--- src/rtl/hier_node_sequencer_if.sv ---
// Start/done handshake bundle between a hierarchy node, its parent and its children.
// With HIER_SEQ_SKIP_EN defined the bundle also carries the per-child enable vector.
interface hier_node_sequencer_if #(
    parameter int NUM_CHILDREN = 5,
    parameter int IDX_W        = (NUM_CHILDREN > 1) ? $clog2(NUM_CHILDREN) : 1
);
    logic                    start;
    logic                    mode;
    logic [NUM_CHILDREN-1:0] child_done;
`ifdef HIER_SEQ_SKIP_EN
    logic [NUM_CHILDREN-1:0] child_en;
`endif
    logic [NUM_CHILDREN-1:0] child_start;
    logic                    busy;
    logic                    done;
    logic                    timeout_err;
    logic [NUM_CHILDREN-1:0] done_mask;
    logic [IDX_W-1:0]        cur_idx;

`ifdef HIER_SEQ_SKIP_EN
    modport master (
        output start, mode, child_done, child_en,
        input  child_start, busy, done, timeout_err, done_mask, cur_idx
    );
    modport slave (
        input  start, mode, child_done, child_en,
        output child_start, busy, done, timeout_err, done_mask, cur_idx
    );
`else
    modport master (
        output start, mode, child_done,
        input  child_start, busy, done, timeout_err, done_mask, cur_idx
    );
    modport slave (
        input  start, mode, child_done,
        output child_start, busy, done, timeout_err, done_mask, cur_idx
    );
`endif
endinterface

--- src/rtl/hier_node_sequencer.sv ---
// Hierarchy node sequencer: launches NUM_CHILDREN children serially or in
// parallel, tracks their completion and aborts a launch that waits too long.
// Optional macro HIER_SEQ_SKIP_EN adds child_en; disabled children are never
// launched and count as already complete.
//
// state  | meaning
// -------+-----------------------------------------------------------
// IDLE   | waiting for start; child_done ignored
// LAUNCH | one cycle, child_start pulse(s) on the output
// WAIT   | sampling child_done, timeout counter running down
// FINISH | one cycle, done pulse on the output
module hier_node_sequencer #(
    parameter int NUM_CHILDREN   = 5,
    parameter int TIMEOUT_CYCLES = 16,
    parameter int IDX_W          = (NUM_CHILDREN > 1) ? $clog2(NUM_CHILDREN) : 1,
    parameter int TMO_W          = $clog2(TIMEOUT_CYCLES)
) (
    input  logic                 clk,
    input  logic                 rst,
    hier_node_sequencer_if.slave bus
);
    typedef enum logic [1:0] {
        ST_IDLE   = 2'd0,
        ST_LAUNCH = 2'd1,
        ST_WAIT   = 2'd2,
        ST_FINISH = 2'd3
    } state_t;

    // The timer runs down from here; reaching zero inside WAIT is the last allowed cycle.
    localparam logic [TMO_W-1:0] TMO_LOAD = TMO_W'(TIMEOUT_CYCLES - 1);

    state_t                  state_q, state_d;
    logic                    mode_q, mode_d;
    logic [IDX_W-1:0]        idx_q, idx_d;
    logic [TMO_W-1:0]        tmo_q, tmo_d;
    logic [NUM_CHILDREN-1:0] mask_q, mask_d;
    logic                    err_q, err_d;
    logic [NUM_CHILDREN-1:0] child_start_q, child_start_d;
    logic                    busy_q, busy_d;
    logic                    done_q, done_d;
    logic [NUM_CHILDREN-1:0] en_in, en_q, en_d;
    logic [NUM_CHILDREN-1:0] mask_upd;
    logic [IDX_W:0]          first_en, next_en;

    // {found, index} of the lowest enabled child at or above position from.
    function automatic logic [IDX_W:0] find_en(input logic [NUM_CHILDREN-1:0] en, input int from);
        logic [IDX_W:0] res;
        res = '0;
        for (int i = NUM_CHILDREN - 1; i >= 0; i--) begin
            if (en[i] && (i >= from)) begin
                res = {1'b1, IDX_W'(i)};
            end
        end
        return res;
    endfunction

`ifdef HIER_SEQ_SKIP_EN
    assign en_in = bus.child_en;

    // Enable vector is captured with the accepted start and held for the run.
    always_ff @(posedge clk or posedge rst) begin
        if (rst) begin
            en_q <= '0;
        end else begin
            en_q <= en_d;
        end
    end
`else
    assign en_in = '1;
    assign en_q  = '1;
`endif

    // Next-state and next-output decode; every output is registered from these.
    always_comb begin
        state_d  = state_q;
        mode_d   = mode_q;
        idx_d    = idx_q;
        tmo_d    = tmo_q;
        mask_d   = mask_q;
        err_d    = err_q;
        en_d     = en_q;
        mask_upd = mask_q | bus.child_done;
        first_en = find_en(en_in, 0);
        next_en  = find_en(en_q, int'(idx_q) + 1);

        case (state_q)
            ST_IDLE: begin
                if (bus.start) begin
                    mode_d = bus.mode;
                    en_d   = en_in;
                    err_d  = 1'b0;
                    mask_d = ~en_in;
                    idx_d  = '0;
                    if (!first_en[IDX_W]) begin
                        state_d = ST_FINISH;
                    end else begin
                        state_d = ST_LAUNCH;
                        if (!bus.mode) begin
                            idx_d = first_en[IDX_W-1:0];
                        end
                    end
                end
            end
            ST_LAUNCH: begin
                tmo_d   = TMO_LOAD;
                state_d = ST_WAIT;
            end
            ST_WAIT: begin
                if (mode_q) begin
                    mask_d = mask_upd;
                    if (&mask_upd) begin
                        state_d = ST_FINISH;
                    end
                end else if (bus.child_done[idx_q]) begin
                    mask_d[idx_q] = 1'b1;
                    if (next_en[IDX_W]) begin
                        idx_d   = next_en[IDX_W-1:0];
                        state_d = ST_LAUNCH;
                    end else begin
                        state_d = ST_FINISH;
                    end
                end
                // Completion in the expiry cycle wins: only a still-waiting launch times out.
                if (state_d == ST_WAIT) begin
                    if (tmo_q == '0) begin
                        err_d   = 1'b1;
                        state_d = ST_FINISH;
                    end else begin
                        tmo_d = tmo_q - TMO_W'(1);
                    end
                end
            end
            ST_FINISH: begin
                state_d = ST_IDLE;
            end
            default: begin
                state_d = ST_IDLE;
            end
        endcase

        busy_d        = (state_d != ST_IDLE);
        done_d        = (state_d == ST_FINISH);
        child_start_d = '0;
        if (state_d == ST_LAUNCH) begin
            child_start_d = mode_d ? en_d : (NUM_CHILDREN'(1) << idx_d);
        end
    end

    // State and registered outputs; reset aborts a run without a done pulse.
    always_ff @(posedge clk or posedge rst) begin
        if (rst) begin
            state_q       <= ST_IDLE;
            mode_q        <= 1'b0;
            idx_q         <= '0;
            tmo_q         <= '0;
            mask_q        <= '0;
            err_q         <= 1'b0;
            child_start_q <= '0;
            busy_q        <= 1'b0;
            done_q        <= 1'b0;
        end else begin
            state_q       <= state_d;
            mode_q        <= mode_d;
            idx_q         <= idx_d;
            tmo_q         <= tmo_d;
            mask_q        <= mask_d;
            err_q         <= err_d;
            child_start_q <= child_start_d;
            busy_q        <= busy_d;
            done_q        <= done_d;
        end
    end

    assign bus.child_start = child_start_q;
    assign bus.busy        = busy_q;
    assign bus.done        = done_q;
    assign bus.timeout_err = err_q;
    assign bus.done_mask   = mask_q;
    assign bus.cur_idx     = idx_q;
endmodule

--- src/flat_wrapper.sv ---
// flat-port wrapper written by rule: the top's interface ports become plain ports
module hier_node_sequencer_flat 
#(
    parameter int NUM_CHILDREN   = 5,
    parameter int TIMEOUT_CYCLES = 16,
    parameter int IDX_W          = (NUM_CHILDREN > 1) ? $clog2(NUM_CHILDREN) : 1,
    parameter int TMO_W          = $clog2(TIMEOUT_CYCLES)
)
  (clk, rst, bus_start, bus_mode, bus_child_done, bus_child_start, bus_busy, bus_done, bus_timeout_err, bus_done_mask, bus_cur_idx);
  hier_node_sequencer_if #(.NUM_CHILDREN(NUM_CHILDREN), .IDX_W(IDX_W)) bus_i ();
  input  logic clk;
  input  logic rst;
  input wire logic [$bits(bus_i.start)-1:0] bus_start;
  input wire logic [$bits(bus_i.mode)-1:0] bus_mode;
  input wire logic [$bits(bus_i.child_done)-1:0] bus_child_done;
  output wire logic [$bits(bus_i.child_start)-1:0] bus_child_start;
  output wire logic [$bits(bus_i.busy)-1:0] bus_busy;
  output wire logic [$bits(bus_i.done)-1:0] bus_done;
  output wire logic [$bits(bus_i.timeout_err)-1:0] bus_timeout_err;
  output wire logic [$bits(bus_i.done_mask)-1:0] bus_done_mask;
  output wire logic [$bits(bus_i.cur_idx)-1:0] bus_cur_idx;
  assign bus_i.start = bus_start;
  assign bus_i.mode = bus_mode;
  assign bus_i.child_done = bus_child_done;
  assign bus_child_start = bus_i.child_start;
  assign bus_busy = bus_i.busy;
  assign bus_done = bus_i.done;
  assign bus_timeout_err = bus_i.timeout_err;
  assign bus_done_mask = bus_i.done_mask;
  assign bus_cur_idx = bus_i.cur_idx;
  hier_node_sequencer #(.NUM_CHILDREN(NUM_CHILDREN), .TIMEOUT_CYCLES(TIMEOUT_CYCLES), .IDX_W(IDX_W), .TMO_W(TMO_W)) u_core (.clk(clk), .rst(rst), .bus(bus_i));
endmodule
--- config.mk ---
export PLATFORM = asap7
export DESIGN_NAME = hier_node_sequencer_flat
export DESIGN_NICKNAME = d
export VERILOG_FILES = /design/src/rtl/hier_node_sequencer_if.sv /design/src/rtl/hier_node_sequencer.sv /design/src/flat_wrapper.sv
export SDC_FILE = /design/constraint.sdc
export NUM_CORES = 1
export LEC_CHECK = 0
export BUFFER_PORTS_ARGS = -buffer_cell BUFx4_ASAP7_75t_R
export CORE_ASPECT_RATIO = 1.25
export CORE_MARGIN = 1
export CORE_UTILIZATION = 45
export CORNER = WC
export DETAILED_ROUTE_END_ITERATION = 10
export PLACE_DENSITY = 0.67
export SKIP_CTS_REPAIR_TIMING = 1
export SYNTH_ARGS = -nofsm -noshare
export SYNTH_HDL_FRONTEND = slang
export SYNTH_SLANG_ARGS = --single-unit
--- constraint.sdc ---
# times in ps, capacitances in fF
create_clock -name clk -period 620 [get_ports clk]
set_clock_uncertainty 20 [all_clocks]
set_input_delay 62 -clock clk [delete_from_list [all_inputs] [get_ports clk]]
set_output_delay 62 -clock clk [all_outputs]
set_load 3 [all_outputs]
==> results of run 1 <==
-- registers in the layout, summed over array words and instances, names as in the netlist --
name and count:
u_core.state_q 2, u_core.bus.child_start 5, u_core.bus.done 1, u_core.mode_q 1, u_core.tmo_q 4, u_core.bus.busy 1, u_core.bus.done_mask 5, u_core.bus.timeout_err 1
u_core.bus.cur_idx 3
-- cell families after synthesis --
kind of cell | count (synthesis)
compound gates | 46
flops | 23
simple gates | 49
buf+inv | 35
xor+xnor | 1
other cells | 1
-- path summary, 6_finish.rpt --
check,from,endpoint,slack [ps],cells after the start
hold reg to reg,u_core.bus.done_mask[4],u_core.bus.done_mask[4],66,1
setup reg to reg,u_core.bus.cur_idx[0],u_core.bus.child_start[1],67,6
hold / removal,rst,u_core.tmo_q[3],30,3
max in group asynchronous,rst,u_core.bus.cur_idx[0],505,3
setup / recovery,u_core.bus.cur_idx[0],u_core.bus.child_start[1],67,6
min in group clk,bus_start,u_core.bus.child_start[0],43,4
-- power groups by stage --
stage	Clock (mW)	Sequential, mW	Combinational [mW]
after detailed placement	0	0.0631	0.129
final	0.0155	0.0621	0.129
after CTS	0.0159	0.0621	0.130
after global placement	0	0.0629	0.127
after floorplan	0	0.0571	0.110
after global routing	0.0170	0.0632	0.135
-- synth_stat cells (all sizes together) (4+ instances only) --
library cell   n  area share, %
OR3            9            3.7
OR4            4            1.9
AOI21          5            2.7
NOR2           4            1.6
NAND2          6            2.4
INV           27            5.9
AND4           6            2.8
OA221          5            5.4
DFFASRHQN     23             40
AO21          15            6.1
AO32           5            2.7
BUF            8            3.1
AND2          13            5.8
-- layout make-up --
type                    count  share of cell area [%]
repair buffers             27                    10.1
tie cells                  23                    3.80
clock inverters             1                   0.331
well taps                  56                    6.17
clock buffers               3                   0.826
multi-input cells          96                    41.0
inverters                  27                    4.79
flip-flops and latches     23                    32.9
-- metrics by stage --
stage	utilization, %	cell area, um2	setup WS [ps]	hold slack [ps]	std cells
after global placement	56.2	26.2	95.3	69.1	252
after CTS	56.9	26.5	71.1	29.6	256
after global routing	56.9	26.5	52.8	31.2	256
after floorplan	-	22.5	154	61.6	177
final	56.9	26.5	67.0	30.2	256
after detailed placement	56.2	26.2	81.7	69.0	252
-- routing by layer --
layer	track usage [%]	wire length (um)	vias up
M1	-	-	611
M2	13.5	144	912
M3	15.4	236	77
M4	1.20	23	24
M5	2.62	18	0
M6	0	0	0
M7	0	0	-
-- layout by cell type (no fill, tap or decap), types with 2 or more instances in the layout --
cell type     n
BUFx4        24
DFFASRHQNx1  23
TIEHIx1      23
INVx1        22
AO21x1       15
AND2x2       11
OR3x1         9
AND4x1        6
NAND2x1       6
BUFx2         6
AO32x1        5
OA221x2       5
AOI21x1       5
INVx2         4
OR4x1         4
NOR2x1        4
OA31x2        3
AND3x1        3
OA21x2        3
AND2x4        2
AOI211x1      2
OA211x2       2
AOI22x1       2
OR2x2         2
-- critical path, stage by stage, from the launching register on --
cell and delay, ps:
DFFASRHQNx1 165, INVx2 53, AOI211x1 56, OR3x1 81, OR3x1 56, AOI21x1 49, OA221x2 47
==> impl_metrics.yaml, run 1 <==
yosys:
  netlist_area_um2: 21.6
  synth_compound_area_share_pct: 28.1
  synth_comb_area_leader: "compound AO/OA/AOI/OAI gates"
  avgSynthCellArea_um2: 0.139
  yosysWarnings: 1
  syn_inst: 155
  synth_seq_cells: 23
  synth_ff_type: "DFFASRHQNx1"
  synthAdderAreaFrac_pct: 0
  synthXorXnorAreaFrac_pct: 0.744
  synth_cell_types: 33
  seq_area_frac_synth_pct: 40.4
  async_flop_share_pct: 100
  yosys.area_share.simple_pct: 21.6
layout:
  multi_input_area_um2: 10.9
  layout-drive-gt1-share_pct: 33.5
  n_antenna_cell: 0
  area_growth_pct: 22.7
  regArea_um2: 8.72
  final_nets: 210
  fillers: 260
power:
  power.internal_mw: 0.114
  p_leak_nw: 271
  power_density_nw_per_um2: 7820
  combPwrFrac_pct: 62.5
  switching_share_pct: 44.6
  ir_drop_mv: 1.44
  p_total_mw: 0.207
  p_clk_share_pct: 7.5
  pwr-share-seq_pct: 30.0
  p_sw_mw: 0.0923
timing:
  relSlewSlack_pct: 49.9
  fmax_ghz: 1.81
  finalSetupTns_ps: 0
  finalSetupViolCount: 0
  finalCriticalPeriod_ps: 553
  maxSlewViolCount: 0
  rsz0062_at_grt: "false"
  hold_viol: 0
  min_period_over_period_pct: 89.2
  worst_slew_pin_slew_ps: 160
placement:
  hpwl_um: 328
  port_buffers: 24
  place_congestion: 0.519
routing:
  wl_per_cell_um: 1.65
  totalWireLength_um: 422
  vias: 1624
  ant_nets: 0
  vias_per_cell: 6.34
  drt_iter0_markers: 45
  drc: 0
  drtPass1Iterations: 3
critical_path:
  cp-start-kind: "flop"
  crit_arrival_ps: 582
  crit_type: "reg2reg"
  critPathMaxFanout: 11
  crit_path_end_kind: "flop"
  required_ps: 649
clocking:
  clock-root-buffer: "BUFx2"
  cts_buffers: 3
  h-tree-depth: 1
  cts.sinks: 23
  path_clk_slew_ps: 64
  clkLatencyLatePin_ps: 73
  cts_tree: "built"
  clock_path_buffers: 2
global_route:
  grt_max_degree: 24
  grt_pass1_wl_um: 701
  track_usage_pct: 6.80
  grt-ovfl-total: 0
  first_global_vias: 1534
die:
  die_h_um: 9.74
  dieWidth_um: 8.19
  initial_utilization_pct: 46.3
  fp.coreArea_um2: 46.5
  die_area_um2: 79.8
  ios: 25
  row_count: 28
worst_hold_path:
  min_path_type: "in2async"
run:
  maxCapViolations: 0
status:
  status: "completed"
Power figures use the tool's default switching activity.
==> run 2, diff against run 1 <==
--- a/config.mk
+++ b/config.mk
@@ -5,14 +5,16 @@
 export SDC_FILE = /design/constraint.sdc
 export NUM_CORES = 1
 export LEC_CHECK = 0
+export ABC_AREA = 1
 export BUFFER_PORTS_ARGS = -buffer_cell BUFx4_ASAP7_75t_R
 export CORE_ASPECT_RATIO = 1.25
 export CORE_MARGIN = 1
 export CORE_UTILIZATION = 45
 export CORNER = WC
 export DETAILED_ROUTE_END_ITERATION = 10
-export PLACE_DENSITY = 0.67
+export PLACE_DENSITY = 0.66
 export SKIP_CTS_REPAIR_TIMING = 1
 export SYNTH_ARGS = -nofsm -noshare
 export SYNTH_HDL_FRONTEND = slang
 export SYNTH_SLANG_ARGS = --single-unit
+export TNS_END_PERCENT = 1
==> run 2 against run 1 <==
Sequential power fell by 10%. Wire length shrank 5.2%. Power decreased by 11%. Critical path depth up 3. Utilization is 0.36 points lower. Setup slack improved by 67 ps. Maximum frequency grew 14%. Non-clock buffer count shrank 1.
==> impl_metrics.yaml, run 2 <==
timing:
  worst_slack_ps: 134
  maxSlewViolCount: 0
  hold_viol: 0
  fmax_ghz: 2.06
  min_period_over_period_pct: 78.4
  finalSetupTns_ps: 0
  finalCriticalPeriod_ps: 486
  rsz0062_at_grt: "false"
  finalSetupViolCount: 0
  relSlewSlack_pct: 53.5
  worst_slew_pin_slew_ps: 149
clocking:
  path_clk_slew_ps: 60
  h-tree-depth: 1
  clkLatencyLatePin_ps: 72
  cts_tree: "built"
  clock_path_buffers: 2
  cts.sinks: 23
  clock-root-buffer: "BUFx2"
  cts_buffers: 3
yosys:
  syn_inst: 179
  yosysWarnings: 1
  ys_top_cells_by_area: "DFFASRHQNx1 (37%), OAI21x1 (8.3%), AOI21x1 (5.9%)"
  synth_seq_cells: 23
  synth_top_area_share_pct: 36.6
  synthTopCellsByCount: "INVx1 (24), DFFASRHQNx1 (23), OAI21x1 (17)"
  synth_area_leader_cell: "DFFASRHQNx1"
  seq_area_frac_synth_pct: 36.6
  async_flop_share_pct: 100
  yosysMostFrequentCell: "INVx1"
  synth_cell_types: 33
  synth_ff_type: "DFFASRHQNx1"
  avgSynthCellArea_um2: 0.133
  netlist_area_um2: 23.8
layout:
  n_antenna_cell: 0
  area_growth_pct: 19.4
  final_cell_mix: "INVx1 (24), BUFx4 (24), DFFASRHQNx1 (23), TIEHIx1 (23), OAI21x1 (17)"
  final_nets: 233
  fillers: 278
  layout-drive-gt1-share_pct: 31.8
routing:
  drt_iter0_markers: 2
  drtPass1Iterations: 2
  drc: 0
  wl_per_cell_um: 1.42
  totalWireLength_um: 400
  vias_per_cell: 5.55
  vias: 1559
  ant_nets: 0
critical_path:
  crit_top_cell: "OAI21x1"
  crit_arrival_ps: 510
  crit_slowest_cell: "DFFASRHQNx1"
  r2r_setup_slack_ps: 134
  slowest_delay_ps: 96
  cp-start-kind: "flop"
  crit_buf_inv: 2
  required_ps: 644
  crit_type: "reg2reg"
  cp_top_family: "simple AND/OR/NAND/NOR gates"
  crit_path_end_kind: "flop"
  crit_chain: "BUFx2 -> NAND2x2 -> INVx1 -> OAI21x1 -> AOI21x1 -> OAI21x1 -> AND3x2 -> OAI22x1 -> NAND2x1"
  critPathMaxFanout: 9
placement:
  hpwl_um: 335
  post-place-ws_ps: 143
  place_congestion: 0.509
  port_buffers: 24
die:
  fp.coreArea_um2: 50.3
  ios: 25
  die_h_um: 10.1
  row_count: 29
  die_area_um2: 86.2
  dieWidth_um: 8.51
  initial_utilization_pct: 47.3
global_route:
  grt-ovfl-total: 0
  first_global_vias: 1564
  grt_pass1_wl_um: 683
  track_usage_pct: 6.33
  grt_max_degree: 24
status:
  status: "completed"
power:
  power_density_nw_per_um2: 6490
  ir_drop_mv: 1.21
  p_leak_nw: 324
worst_hold_path:
  min_path_type: "in2reg"
run:
  maxCapViolations: 0
run 2: kinds of logic (layout without fill, tap and decap cells):
group,count (synthesis),after routing,synth area share (%)
DFF,23,23,36.6
other,1,23,0.184
xor gates and xnor gates,1,1,0.674
AOI/OAI and AO/OA,52,52,24.9
and+or+nand+nor,56,56,24.2
buffers and inverters,46,68,13.3
run 2: area by class of cell:
type	instances	area, um2	share of cell area (%)
Sequential cell	23	8.72	30.7
Timing Repair Buffer	26	2.60	9.13
Inverter	38	2.13	7.49
Clock buffer	4	0.423	1.49
Tie cell	23	1.01	3.54
Multi-Input combinational cell	109	11.9	41.7
Tap cell	58	1.69	5.95
run 2: worst paths after layout:
check	cells after the start	endpoint	from
worst max register to register	9	u_core.tmo_q[0]	u_core.bus.cur_idx[0]
min in group asynchronous	3	u_core.bus.child_start[3]	rst
worst min register to register	1	u_core.bus.done_mask[1]	u_core.bus.done_mask[1]
worst max-delay path	9	u_core.tmo_q[0]	u_core.bus.cur_idx[0]
max in group asynchronous	3	u_core.bus.done_mask[0]	rst
worst min-delay path	2	u_core.bus.child_start[0]	bus_start
run 2: metrics by stage:
step / hold slack [ps] / instance area, um2 / utilization [%] / std cells / power (mW)
after floorplan: 64.1 / 24.8 / - / 201 / 0.150
after global placement: 66.3 / 28.0 / 55.7 / 277 / 0.166
after detailed placement: 66.8 / 28.0 / 55.7 / 277 / 0.167
after CTS: 11.7 / 28.4 / 56.5 / 281 / 0.186
after global routing: 9.71 / 28.4 / 56.5 / 281 / 0.193
final: 14.4 / 28.4 / 56.5 / 281 / 0.184
run 2: layer usage:
| metal | routed length (um) | up-vias | GRT usage [%] |
|---|---|---|---|
| M4 | 28 | 15 | 1.75 |
| M3 | 214 | 58 | 13.6 |
| M2 | 148 | 853 | 13.4 |
| M1 | - | 633 | - |
| M6 | 0 | 0 | 0 |
| M5 | 10 | 0 | 1.83 |
| M7 | 0 | - | 0 |
run 2: power by group:
part           switching (mW)  internal [mW]
logic                  0.0650         0.0439
registers              0.0110         0.0449
clock network          0.0101        0.00921
total                  0.0861         0.0980
